===== config.mk =====
export PLATFORM = ihp-sg13g2
export DESIGN_NAME = prog_word_loader
export DESIGN_NICKNAME = d
export VERILOG_FILES = /design/src/rtl/prog_word_loader.sv
export SDC_FILE = /design/constraint.sdc
export NUM_CORES = 1
export LEC_CHECK = 0
export ABC_CLOCK_PERIOD_IN_PS = 2300
export CORE_ASPECT_RATIO = 2
export CORE_MARGIN = 24
export CORE_UTILIZATION = 35
export CTS_BUF_LIST = sg13g2_buf_2
export CTS_CLUSTER_DIAMETER = 120
export DETAILED_ROUTE_END_ITERATION = 8
export DONT_BUFFER_PORTS = 1
export HOLD_SLACK_MARGIN = 0.03
export PLACE_DENSITY = 0.51
export SLEW_MARGIN = 20
export SYNTH_ARGS = -nofsm -noshare
export SYNTH_HDL_FRONTEND = slang
export SYNTH_SLANG_ARGS = --single-unit

===== constraint.sdc =====
create_clock -name clk -period 2.3 [get_ports clk]
set_input_delay 0.575 -clock clk [delete_from_list [all_inputs] [get_ports clk]]
set_output_delay 0.575 -clock clk [all_outputs]
set_load 0.03 [all_outputs]

===== src/rtl/prog_word_loader.sv =====
// prog_word_loader: assembles a little-endian UART byte stream
// (word count, then words) into single-cycle RAM write pulses.
module prog_word_loader #(
  parameter int ADDR_WIDTH = 10,
  parameter int BASE_ADDR  = 0
) (
  input  logic                  clk,
  input  logic                  rstn,
  input  logic                  rx_valid,
  input  logic [7:0]            rx_data,
  input  logic                  start,
  output logic                  write_enable,
  output logic [ADDR_WIDTH-1:0] addr,
  output logic [31:0]           data_write,
  output logic                  busy,
  output logic                  done,
  output logic                  err,
  output logic [ADDR_WIDTH:0]   loaded_words
);

  typedef enum logic [1:0] {
    S_LEN,
    S_DATA,
    S_DONE,
    S_ERR
  } state_e;

  // Words that fit between BASE_ADDR and the top of the RAM
  localparam logic [32:0] CAP =
    33'((64'd1 << ADDR_WIDTH) - 64'(BASE_ADDR));
  localparam logic [ADDR_WIDTH-1:0] BASE = ADDR_WIDTH'(BASE_ADDR);

  state_e                state_q, state_d;
  logic [1:0]            bcnt_q;
  logic [31:0]           shift_q;
  logic [ADDR_WIDTH:0]   len_q;
  logic [ADDR_WIDTH:0]   idx_q;
  logic                  we_q;
  logic [ADDR_WIDTH-1:0] addr_q;
  logic [31:0]           data_q;

  logic        take_len;
  logic        take_dat;
  logic        last;
  logic        rearm;
  logic [31:0] word;

  assign take_len = rx_valid && (state_q == S_LEN);
  assign take_dat = rx_valid && (state_q == S_DATA)
                 && (idx_q != len_q);
  assign last     = (bcnt_q == 2'd3);
  assign rearm    = start
                 && ((state_q == S_DONE) || (state_q == S_ERR));
  assign word     = {rx_data, shift_q[31:8]};

  // State register
  always_ff @(posedge clk or negedge rstn) begin
    if (!rstn) state_q <= S_LEN;
    else       state_q <= state_d;
  end

  // Next-state: count decode in LEN, finish after the last write pulse
  always_comb begin
    state_d = state_q;
    unique case (state_q)
      S_LEN: begin
        if (take_len && last) begin
          if ({1'b0, word} > CAP) state_d = S_ERR;
          else if (word == 32'd0) state_d = S_DONE;
          else                    state_d = S_DATA;
        end
      end
      S_DATA: begin
        if (we_q && (idx_q == len_q)) state_d = S_DONE;
      end
      S_DONE, S_ERR: begin
        if (start) state_d = S_LEN;
      end
    endcase
  end

  // Byte assembly, word count latch and registered RAM write port
  always_ff @(posedge clk or negedge rstn) begin
    if (!rstn) begin
      bcnt_q  <= 2'd0;
      shift_q <= 32'd0;
      len_q   <= '0;
      idx_q   <= '0;
      we_q    <= 1'b0;
      addr_q  <= '0;
      data_q  <= 32'd0;
    end else if (rearm) begin
      bcnt_q <= 2'd0;
      idx_q  <= '0;
      we_q   <= 1'b0;
    end else begin
      we_q <= take_dat && last;
      if (take_len || take_dat) begin
        shift_q <= word;
        bcnt_q  <= bcnt_q + 2'd1;
      end
      if (take_len && last) len_q <= word[ADDR_WIDTH:0];
      if (take_dat && last) begin
        addr_q <= BASE + idx_q[ADDR_WIDTH-1:0];
        data_q <= word;
        idx_q  <= idx_q + (ADDR_WIDTH+1)'(1);
      end
    end
  end

  // Status outputs decoded from registered state
  always_comb begin
    busy = (state_q == S_DATA)
        || ((state_q == S_LEN) && (bcnt_q != 2'd0));
    done = (state_q == S_DONE);
    err  = (state_q == S_ERR);
  end

  assign write_enable = we_q;
  assign addr         = addr_q;
  assign data_write   = data_q;
  assign loaded_words = idx_q;

endmodule


-- Word level (Yosys, flattened, before mapping)
Cells that the tools add are included.
- bits in registers: 101
- output and inout bits: 57
- logic and storage cells: 53
- add/subtract/negate cells: 2
- magnitude comparators: 1
- equal/unequal tests: 9
- multiplexer cells: 11
- bitwise logic cells: 1
- reduce and logical (&&, ||, !) cells: 21
- operators by type and width (cell ; count):
    $gt 32x11->1 const B ; 1
    $logic_not 32->1 ; 1
    $mux 11 ; 2
    $mux 2 ; 7
    $add 11x1->11 const B ; 1
    $eq 11x11->1 ; 1
    $ne 11x11->1 ; 1
    $logic_and 1x1->1 ; 8
    $eq 2x2->1 const B ; 3
    $pmux 2 s3 ; 1
    $reduce_and 2->1 ; 3
    $reduce_bool 2->1 ; 3
    $ne 2x1->1 const B ; 2
    $logic_or 1x1->1 ; 3
    $reduce_and 3->1 ; 1
    $add 2x1->2 const B ; 1
    $eq 2x1->1 const B ; 1
    $logic_not 2->1 ; 1
    $ne 2x2->1 const B ; 1
    $reduce_or 2->1 ; 1
    $mux 1 ; 1
    $not 1->1 ; 1

-- Longest topological paths before layout
Gate-level depths: netlist of run 1.
- depth in word-level cells: 6
- gate-level depth with buffers: 7
- gate-level depth less buffers: 5

-- Worst setup path before layout of run 1
No wires, ideal clock.
- path type: input port to flip-flop
- start point: input port rx_valid
- end point: register idx_q[10] (netlist: loaded_words[10])
- library setup time: 122 ps
- arrival: 1307 ps
- slack: 871 ps
- cell stages on the path: 5
- cells stage by stage: and3_1 and2_1 nand3_1 nor3_1 mux2_1
- word-level cells in the longest chain between the ends: 4
- ends and longest elaborated chain (element ; RTL line ; source):
    from (decl) ; 9 ; input logic rx_valid,
    $logic_and 1x1->1 ; 49 ; assign take_dat = rx_valid && (state_q == S_DATA)
    $logic_and 1x1->1 ; 50 ; && (idx_q != len_q);
    $logic_and 1x1->1 ; 103 ; if (take_dat && last) begin
    $reduce_bool 2->1 (no source line) ; - ;
    to (signal assigned) ; 106 ; idx_q <= idx_q + (ADDR_WIDTH+1)'(1);
    to (decl) ; 37 ; logic [ADDR_WIDTH:0] idx_q;
No other way between the ends.
A chain may end at the register's enable or synchronous reset.

-- Worst setup path after layout of run 1
- start point: register idx_q[5] (netlist: loaded_words[5])
- end point: register data_q[2] (netlist: data_write[2])
- word-level cells in the longest chain between the ends: 4
- ends and longest elaborated chain (element ; RTL line ; source):
    $ne 11x11->1 ; 50 ;
    $logic_and 1x1->1 ; 50 ;
    $logic_and 1x1->1 ; 103 ;
    $reduce_and 2->1 (no source line) ; - ;
    to (signal assigned) ; 105 ; data_q <= word;
    to (decl) ; 40 ; logic [31:0] data_q;
No other way between the ends.

==> impl_metrics.csv, run 1 <==
group,metric,value,unit
outcome,result_of_the_run,"complete, but fails checks",
outcome,failed_checks,"max-fanout violations",
clock_tree,ctsHtreeMaxLevel,4,
setup_path,timing.critical_path.arrival,2.08,ns
yosys,mappedNetlistArea,7430,µm²
cells_and_area,nets,339,
die,floorplan.io_pins,69,
place,place_congestion,0.503,
grt,vias_in_the_first_global_route,2432,
drt,highest-signal-layer,"Metal4",
flow_run,drv_cap,0,
timing,slew_violations,0,
power_and_ir_drop,share_seq_of_total_power,74.6,%
power_and_ir_drop,power.switching_fraction,25.4,%
power_and_ir_drop,pwr_density_cell,653,nW/µm²
die,die_w,151,µm
clock_tree,worstSkewPairLatency,0.34,ns
die,die_area,38400,µm²
timing,setup_slack,0.453,ns
place,detailed_place_hpwl,9970,µm
drt,metal3_wire_length,6020,µm
drt,detail-route-antenna-nets,0,
yosys,syn-instance-count,299,
clock_tree,cts_hold_buf,0,
drt,wl_metal4,172,µm
yosys,seq_area_frac_synth,61.3,%
drt,drc,0,
die,placeableCoreArea,20600,µm²
power_and_ir_drop,share_clk_of_total_power,9.7,%
drt,viasPerCell,6.86,
setup_path,critical_path_class,"reg2reg",
power_and_ir_drop,peakVddDrop,5.50,mV
cells_and_area,drive_gt1_share,9.15,%
yosys,yosys_warnings,1,
clock_tree,cts_root_buf,"buf_2",
clock_tree,tritoncts.num_buffers,17,
clock_tree,cts_max_path_buffers,2,
yosys,synth_most_common_cell,"dfrbpq_1",
drt,count_of_routing_violations_after_the_opening_detailed_route_iteration,145,
timing,max-slew-margin-rel,88.4,%
clock_tree,tritoncts,"built",
drt,wirelength_metal2,7140,µm
timing,final_period_minus_worst_setup_slack,1.85,ns
place,placement.io_buffers,0,
die,start_util,36.1,%
yosys,postSynthRegisterBits,93,
setup_path,worst-path-max-fanout,8,
die,fp.dieH,254,µm
yosys,post_synth_most_frequent_cells,"dfrbpq_1 (93), mux2_1 (75), xor2_1 (12)",
yosys,yosys-top-cells-area,"dfrbpq_1 (61%), mux2_1 (18%), xor2_1 (2.3%), buf_8 (2.2%), mux2_2 (1.6%)",
grt,grt_start_max_net_pins,94,
grt,grt_overflow_total,0,
yosys,synth.largest_area_cell,"dfrbpq_1",
timing,finalSetupTns,0,ns
timing,timing_hold_violations_final,0,
setup_path,timing.critical_path.to_type,"flop",
yosys,postSynthAreaPerCell,24.9,µm²
grt,first_pass_grt_wire_length,19900,µm
timing,fanout_violations,1,
drt,vias,2250,
grt,track_usage,5.03,%
timing,period_share,80.3,%
power_and_ir_drop,static-leakage-power,859,nW
timing,unrepaired_setup_endpoints_after_global_routing,"no",
clock_tree,cts.repair.resized,0,
clock_tree,clk_pin_slew,0.07,ns
drt,routedWlPerCell,40.6,µm
power_and_ir_drop,p_switching,1.24,mW
place,dp_slack,0.442,ns
cells_and_area,area_growth,0.757,%
worst_hold_path,worst_hold_path_type,"reg2reg",
cells_and_area,n_antenna_cell,0,
cells_and_area,fill_cells,1250,
yosys,synth_fp_nets,311,
die,num_tap_cells,0,
yosys,number_of_unique_standard_cell_types_used_by_synthesis,31,
clock_tree,cts_sinks,93,
setup_path,critPathRequiredTime,2.53,ns
yosys,dominantRegCellSynth,"dfrbpq_1",
power_and_ir_drop,internal_power,3.65,mW
clock_tree,cts.repair_timing.setup_buffer_count,0,
die,rows,53,
yosys,netlist.area_leader.share,61.3,%
drt,drt-total-wl,13300,µm
timing,timing_worst_slew_pin_value,0.291,ns
timing,fmax,0.542,GHz
timing,finalClockSkew,0.00783,ns
setup_path,timing.critical_path.from_type,"flop",
grt,grt_antenna_before_repair,0,
drt,drt_pass_1_iters,4,
timing,fin_hold_ws,0.333,ns
timing,timing.final.setup_violations,0,
power_and_ir_drop,combPwrFrac,15.7,%
-- cells by family after synthesis --
logic type,Yosys count,synth area share [%]
DFF,93,61.3
AOI/OAI and AO/OA,16,2.03
buffers and inverters,20,4.37
and+or+nand+nor,77,10.1
xor gates and xnor gates,12,2.34
muxes,81,19.9
-- sequential cells by signal, indices dropped and copies added (netlist names) --
name,count
state_q,2
write_enable,1
addr,10
shift_q,24
len_q,11
bcnt_q,2
data_write,32
loaded_words,11
-- final cells by class --
cell class              count  area, µm²  share of cell area [%]
flip-flops and latches     93       4560                    60.8
multi-input cells         186       2550                    34.1
clock inverters             3       16.3                   0.218
inverters                   7       38.1                   0.509
repair buffers             22        172                    2.30
clock buffers              17        154                    2.06
-- stage by stage --
stage | cell area (µm²) | std cells | utilization, % | power [mW]
3_5_place_dp | 7320 | 308 | 35.6 | 4.51
4_1_cts | 7490 | 328 | 36.4 | 4.97
2_1_floorplan | 7430 | 299 | - | 4.25
5_1_grt | 7490 | 328 | 36.4 | 5.14
3_3_place_gp | 7320 | 308 | 35.6 | 4.50
6_report | 7490 | 328 | 36.4 | 4.89
-- routing by layer --
metal	up-vias	global-route usage, %
Metal5	-	0
Metal3	27	8.03
Metal4	0	0.0582
Metal1	1186	-
Metal2	1037	12.4
-- worst paths after layout --
kind / cells after the start / to / slack, ns / from
setup / recovery: 7 / data_write[2] / 0.45 / loaded_words[5]
hold / removal: 1 / len_q[4] / 0.33 / len_q[4]
setup reg to reg: 7 / data_write[2] / 0.45 / loaded_words[5]
hold reg to reg: 1 / len_q[4] / 0.33 / len_q[4]
max in group asynchronous: 0 / len_q[0] / 1.90 / rstn
min in group asynchronous: 0 / data_write[14] / 0.34 / rstn
-- cell usage in the layout (no fill, tap or decap), types with 2 or more instances in the layout --
| master | n |
|---|---|
| nand2b_1 | 4 |
| or2_1 | 2 |
| and3_1 | 2 |
| mux2_1 | 75 |
| a21oi_1 | 6 |
| nor4_1 | 8 |
| nand4_1 | 3 |
| mux2_2 | 6 |
| and2_1 | 9 |
| or3_1 | 3 |
| nor3_1 | 8 |
| nand3_1 | 3 |
| xor2_1 | 12 |
| and4_1 | 2 |
| buf_2 | 20 |
| nor2_1 | 11 |
| nand2_1 | 10 |
| buf_1 | 18 |
| o21ai_1 | 8 |
| or4_1 | 3 |
| inv_1 | 10 |
| dfrbpq_1 | 93 |
| nor2b_1 | 5 |
-- worst max-delay path: stages (launching register included) --
cell and delay [ns]:
dfrbpq_1 0.37, xor2_1 0.12, nor4_1 0.27, and3_1 0.26, nand2b_1 0.19, buf_4 0.18, buf_2 0.15, mux2_1 0.19
-- power groups by stage --
stage | logic, mW | registers, mW | clock network, mW
global placement | 0.764 | 3.74 | 0
finish | 0.768 | 3.65 | 0.473
global route | 0.850 | 3.74 | 0.550
detailed placement | 0.788 | 3.73 | 0
floorplan | 0.712 | 3.54 | 0
CTS | 0.776 | 3.69 | 0.498
Note: power is estimated with default switching activity, not from simulation.
==> run 2, diff against run 1 <==
ABC_CLOCK_PERIOD_IN_PS = 1600   (was 2300)
PLACE_DENSITY = 0.53   (was 0.51)
clock period = 1.6 ns   (was 2.3 ns; I/O delays follow)
==> run 2 against run 1 <==
The flow still finishes with violations (max-fanout violations). Worst hold slack worse by 0.18 ns. Sequential power rose by 43%. Highest routed layer unchanged. Via count is 5.8% higher. Setup slack worse by 0.30 ns. Non-clock buffer count rose by 9. Register-to-register slack got worse by 0.30 ns. Clock skew grew 0.0057 ns. Routed wire length barely moved. Largest power group unchanged. Sequential share of layout area is 0.77 points lower.
==> impl_metrics.csv, run 2 (synthesis results as in run 1) <==
group,metric,value,unit
setup_path,critPathRequiredTime,1.83,ns
place,placement.io_buffers,0,
flow_run,drv_cap,0,
cells_and_area,nets,348,
timing,slew_violations,0,
die,rows,53,
clock_tree,cts.repair.resized,0,
die,die_area,38400,µm²
timing,final_period_minus_worst_setup_slack,1.45,ns
grt,track_usage,4.93,%
drt,drt_pass_1_iters,4,
setup_path,critical_path_class,"reg2reg",
grt,grt_overflow_total,0,
grt,vias_in_the_first_global_route,2480,
grt,first_pass_grt_wire_length,19800,µm
power_and_ir_drop,combPwrFrac,16.2,%
drt,viasPerCell,7.06,
clock_tree,tritoncts,"built",
cells_and_area,area_growth,2.05,%
cells_and_area,mostFrequentLayoutCell,"dfrbpq_1",
drt,metal3_wire_length,6030,µm
power_and_ir_drop,peakVddDrop,4.65,mV
timing,fanout_violations,1,
die,start_util,36.1,%
setup_path,worst-path-max-fanout,8,
clock_tree,cts_sinks,93,
setup_path,critical_path.cell_chain,"xor2_1 > nor4_1 > and3_1 > buf_1 > buf_1 > a21oi_1 > or2_1",
drt,count_of_routing_violations_after_the_opening_detailed_route_iteration,130,
clock_tree,cts_root_buf,"buf_2",
drt,drc,0,
setup_path,timing.critical_path.to_type,"flop",
power_and_ir_drop,p_switching,1.80,mW
setup_path,timing.critical_path.mode_cell,"buf_1",
power_and_ir_drop,share_seq_of_total_power,74.0,%
place,place_congestion,0.483,
die,num_tap_cells,0,
timing,max-slew-margin-rel,88.4,%
clock_tree,cts_max_path_buffers,2,
cells_and_area,fill_cells,1249,
setup_path,timing.critical_path.from_type,"flop",
die,placeableCoreArea,20600,µm²
cells_and_area,largest_register_ff_count,32,
setup_path,timing.critical_path.arrival,1.68,ns
clock_tree,ctsHtreeMaxLevel,4,
power_and_ir_drop,static-leakage-power,854,nW
cells_and_area,top_library_cells_by_usage_in_the_layout_fill_and_taps_aside,"dfrbpq_1 (93), mux2_1 (75), buf_2 (23), buf_1 (23), xor2_1 (12)",
die,die_w,151,µm
cells_and_area,fin_util,36.9,%
drt,wl_metal4,271,µm
drt,vias,2380,
die,floorplan.io_pins,69,
timing,timing.final.setup_violations,0,
die,fp.dieH,254,µm
setup_path,crit_path_max_incr_delay,0.21,ns
drt,routedWlPerCell,39.5,µm
power_and_ir_drop,share_clk_of_total_power,9.8,%
timing,finalClockSkew,0.0135,ns
clock_tree,clk_pin_slew,0.07,ns
timing,fmax,0.691,GHz
outcome,result_of_the_run,"complete, but fails checks",
clock_tree,tritoncts.num_buffers,17,
drt,drt-total-wl,13300,µm
timing,period_share,90.5,%
drt,wirelength_metal2,7030,µm
timing,unrepaired_setup_endpoints_after_global_routing,"no",
power_and_ir_drop,pwr_density_cell,932,nW/µm²
timing,timing_hold_violations_final,0,
setup_path,slowest_stage,"dfrbpq_1",
clock_tree,cts.repair_timing.setup_buffer_count,0,
cells_and_area,n_antenna_cell,0,
power_and_ir_drop,internal_power,5.27,mW
cells_and_area,drive_gt1_share,10.1,%
outcome,failed_checks,"max-fanout violations",
drt,detail-route-antenna-nets,0,
timing,timing_worst_slew_pin_value,0.291,ns
grt,grt_antenna_before_repair,0,
place,detailed_place_hpwl,9920,µm
power_and_ir_drop,power.switching_fraction,25.4,%
timing,finalSetupTns,0,ns
clock_tree,cts_hold_buf,0,
clock_tree,worstSkewPairLatency,0.35,ns
worst_hold_path,worst_hold_path_type,"in2async",
grt,grt_start_max_net_pins,94,
==> run 2: final cells by class <==
cell class,instances,area (µm²),share of cell area [%]
Timing Repair Buffer,31,269,3.54
Clock buffer,17,154,2.03
Inverter,7,38.1,0.502
Multi-Input combinational cell,186,2550,33.7
Clock inverter,3,16.3,0.215
Sequential cell,93,4560,60.1
==> run 2: worst paths after layout <==
check | startpoint | end | slack (ns) | cells after the start
max | loaded_words[9] | state_q[0] | 0.15 | 7
min | rstn | data_write[18] | 0.16 | 0
max reg2reg | loaded_words[9] | state_q[0] | 0.15 | 7
min reg2reg | len_q[10] | len_q[10] | 0.33 | 1
max in group asynchronous | rstn | addr[0] | 1.39 | 0
min in group clk | rx_data[0] | shift_q[24] | 0.17 | 1
==> run 2: worst max-delay path, delay by kind of cell (launching register included) <==
family	cells	cell delay, ns
AND/OR/NAND/NOR	3	0.50
buffers and inverters	2	0.38
flip-flops	1	0.21
XOR/XNOR	1	0.14
AO/OA/AOI/OAI	1	0.11
==> run 2: power groups by stage <==
stage                     sequential [mW]  clock (mW)  combinational [mW]
final                                5.23       0.693                1.15
after global routing                 5.36       0.809                1.26
after global placement               5.35           0                1.15
after detailed placement             5.35           0                1.17
after CTS                            5.29       0.719                1.16
after floorplan                      5.09           0                1.02
==> run 2: routing by layer <==
layer | global-route usage [%] | share of wire, %
Metal2 | 12.3 | 53
Metal3 | 7.68 | 45
Metal4 | 0.151 | 2.0
Metal5 | 0 | 0
==> run 2: per-stage QoR <==
stage                     hold WS [ns]  setup slack [ns]  cells  area (µm²)  total power, mW
after floorplan                  0.307             0.281    299        7430             6.11
after global placement           0.318            0.0819    317        7420             6.50
after detailed placement         0.320            0.0719    317        7420             6.51
after CTS                        0.150             0.115    337        7590             7.18
after global routing             0.107            0.0371    337        7590             7.42
final                            0.156             0.152    337        7590             7.07
==> run 3, diff against run 2 <==
ABC_AREA = 1   (was default)
CTS_BUF_LIST = default   (was sg13g2_buf_2)
TNS_END_PERCENT = 5   (was default)
==> run 3 against run 2 <==
The run still ends with max-fanout violations unresolved. Clock power grew to 3.2 times the previous value. Cell area is 13% higher. Final cell count grew 53%. Via count increased by 32%. Flip-flop and latch count did not move. Critical path depth up 4. Global-route usage increased by 0.66 points. Die area increased by 2.2%. Critical endpoint is now loaded_words[10]. Largest power group unchanged.
==> impl_metrics.csv, run 3 <==
group,metric,value,unit
outcome,result_of_the_run,"complete, but fails checks",
outcome,failed_checks,"max-fanout violations",
clock_tree,worstSkewPairLatency,0.29,ns
yosys,postSynthAreaPerCell,16.4,µm²
cells_and_area,n_antenna_cell,0,
grt,grt_antenna_before_repair,0,
setup_path,timing.critical_path.to_type,"flop",
yosys,postSynthRegisterBits,93,
cells_and_area,largest_register_ff_count,32,
drt,vias,3130,
cells_and_area,top_library_cells_by_usage_in_the_layout_fill_and_taps_aside,"nand2_1 (118), dfrbpq_1 (93), o21ai_1 (71)",
grt,track_usage,5.59,%
drt,drc,0,
cells_and_area,nets,527,
timing,slew_violations,0,
timing,finalClockSkew,0.00453,ns
power_and_ir_drop,pwr_density_cell,1010,nW/µm²
yosys,mappedNetlistArea,7650,µm²
setup_path,reg2regPathDepth,11,
setup_path,timing.critical_path.from_type,"flop",
yosys,yosys-top-cells-area,"dfrbpq_1 (60%), nand2_1 (11%), o21ai_1 (8.4%), inv_1 (4.0%), nor2_1 (3.1%)",
clock_tree,tritoncts,"built",
timing,timing_hold_violations_final,0,
grt,first_pass_grt_wire_length,23400,µm
drt,routedWlPerCell,30.1,µm
drt,drt_pass_1_iters,4,
timing,period_share,85.6,%
timing,timing_worst_slew_pin_value,0.351,ns
timing,fanout_violations,1,
drt,detail-route-antenna-nets,0,
grt,vias_in_the_first_global_route,3138,
yosys,number_of_unique_standard_cell_types_used_by_synthesis,19,
power_and_ir_drop,static-leakage-power,837,nW
timing,final_period_minus_worst_setup_slack,1.37,ns
place,place_congestion,0.505,
die,fp.dieH,257,µm
yosys,synth_most_common_cell,"nand2_1",
die,placeableCoreArea,21300,µm²
setup_path,worst-path-max-fanout,5,
die,num_tap_cells,0,
cells_and_area,mostFrequentLayoutCell,"nand2_1",
worst_hold_path,worst_hold_path_type,"in2reg",
timing,setup_slack,0.230,ns
drt,drt-total-wl,15500,µm
flow_run,drv_cap,0,
place,dp_slack,0.207,ns
die,die_w,153,µm
timing,fin_hold_ws,0.206,ns
worst_hold_path,worst_hold_path.num_cells,2,
setup_path,timing.critical_path.arrival,1.55,ns
setup_path,critPathRequiredTime,1.78,ns
yosys,syn-instance-count,466,
clock_tree,cts_sinks,93,
clock_tree,cts.repair.resized,0,
clock_tree,cts_root_buf,"buf_8",
die,die_area,39200,µm²
timing,finalSetupTns,0,ns
yosys,synth_fp_nets,478,
yosys,seq_area_frac_synth,59.5,%
timing,max-slew-margin-rel,86.0,%
timing,unrepaired_setup_endpoints_after_global_routing,"no",
die,start_util,36.0,%
grt,grt_overflow_total,0,
clock_tree,ctsHtreeMaxLevel,4,
place,placement.io_buffers,0,
clock_tree,cts.repair_timing.setup_buffer_count,0,
grt,grt_start_max_net_pins,94,
yosys,netlist.area_leader.share,59.5,%
yosys,synth.largest_area_cell,"dfrbpq_1",
drt,count_of_routing_violations_after_the_opening_detailed_route_iteration,240,
power_and_ir_drop,peakVddDrop,6.08,mV
die,rows,54,
yosys,post_synth_most_frequent_cells,"nand2_1 (118), dfrbpq_1 (93), o21ai_1 (71)",
place,detailed_place_hpwl,12200,µm
yosys,dominantRegCellSynth,"dfrbpq_1",
clock_tree,cts_hold_buf,0,
cells_and_area,area_growth,12.1,%
clock_tree,clk_pin_slew,0.03,ns
drt,viasPerCell,6.07,
die,floorplan.io_pins,69,
timing,fmax,0.730,GHz
timing,timing.final.setup_violations,0,
cells_and_area,fill_cells,1320,
cells_and_area,drive_gt1_share,6.78,%
yosys,yosys_warnings,1,
clock_tree,tritoncts.num_buffers,17,
setup_path,critical_path_class,"reg2reg",
clock_tree,cts_max_path_buffers,2,
-- run 3: routing by layer --
metal / global-route usage, % / wire (µm) / vias up
Metal4: 0.152 / 284 / 0
Metal2: 15.8 / 9360 / 1431
Metal3: 7.49 / 5900 / 30
Metal5: 0 / 0 / -
Metal1: - / - / 1669
-- run 3: path summary, 6_finish.rpt --
path,endpoint,slack (ns),startpoint
max,loaded_words[10],0.23,loaded_words[3]
min,shift_q[31],0.21,rx_data[7]
max reg2reg,loaded_words[10],0.23,loaded_words[3]
min reg2reg,shift_q[14],0.28,shift_q[22]
max in group asynchronous,data_write[4],1.30,rstn
min in group asynchronous,data_write[15],0.22,rstn
-- run 3: report_power, final --
| part | internal, mW | total [mW] | switching, mW |
|---|---|---|---|
| registers | 4.36 | 5.10 | 0.747 |
| logic | 0.501 | 1.39 | 0.888 |
| clock network | 1.50 | 2.19 | 0.690 |
| total | 6.36 | 8.68 | 2.33 |
-- run 3: kinds of logic after synthesis --
kind of cell	count (synthesis)	synth area share [%]
simple gates	200	20.3
xor+xnor	11	2.09
flops	93	59.5
buf+inv	76	7.83
compound gates	86	10.2
-- run 3: per-stage QoR --
stage	std cells	util (%)	area [µm²]	power (mW)
floorplan	466	-	7650	6.00
global placement	496	36.7	7810	6.55
CTS	516	40.3	8580	8.79
global route	516	40.3	8580	9.12
finish	516	40.3	8580	8.68
detailed placement	496	36.7	7810	6.57
-- run 3: cell type report --
class                   instances  area [µm²]  share of cell area, %
flip-flops and latches         93        4560                   53.1
multi-input cells             297        2500                   29.1
clock buffers                  17         749                   8.74
repair buffers                 50         455                   5.31
inverters                      56         305                   3.55
clock inverters                 3        16.3                  0.190
-- run 3: worst max-delay path: stages, from the launching register on --
cell,delay (ns)
dfrbpq_1,0.22
buf_1,0.22
nand2_1,0.09
inv_1,0.06
nand3_1,0.11
nor3_1,0.10
buf_1,0.16
nand2_1,0.10
nand2_1,0.05
nand2_1,0.05
nand3_1,0.04
nand2_1,0.05
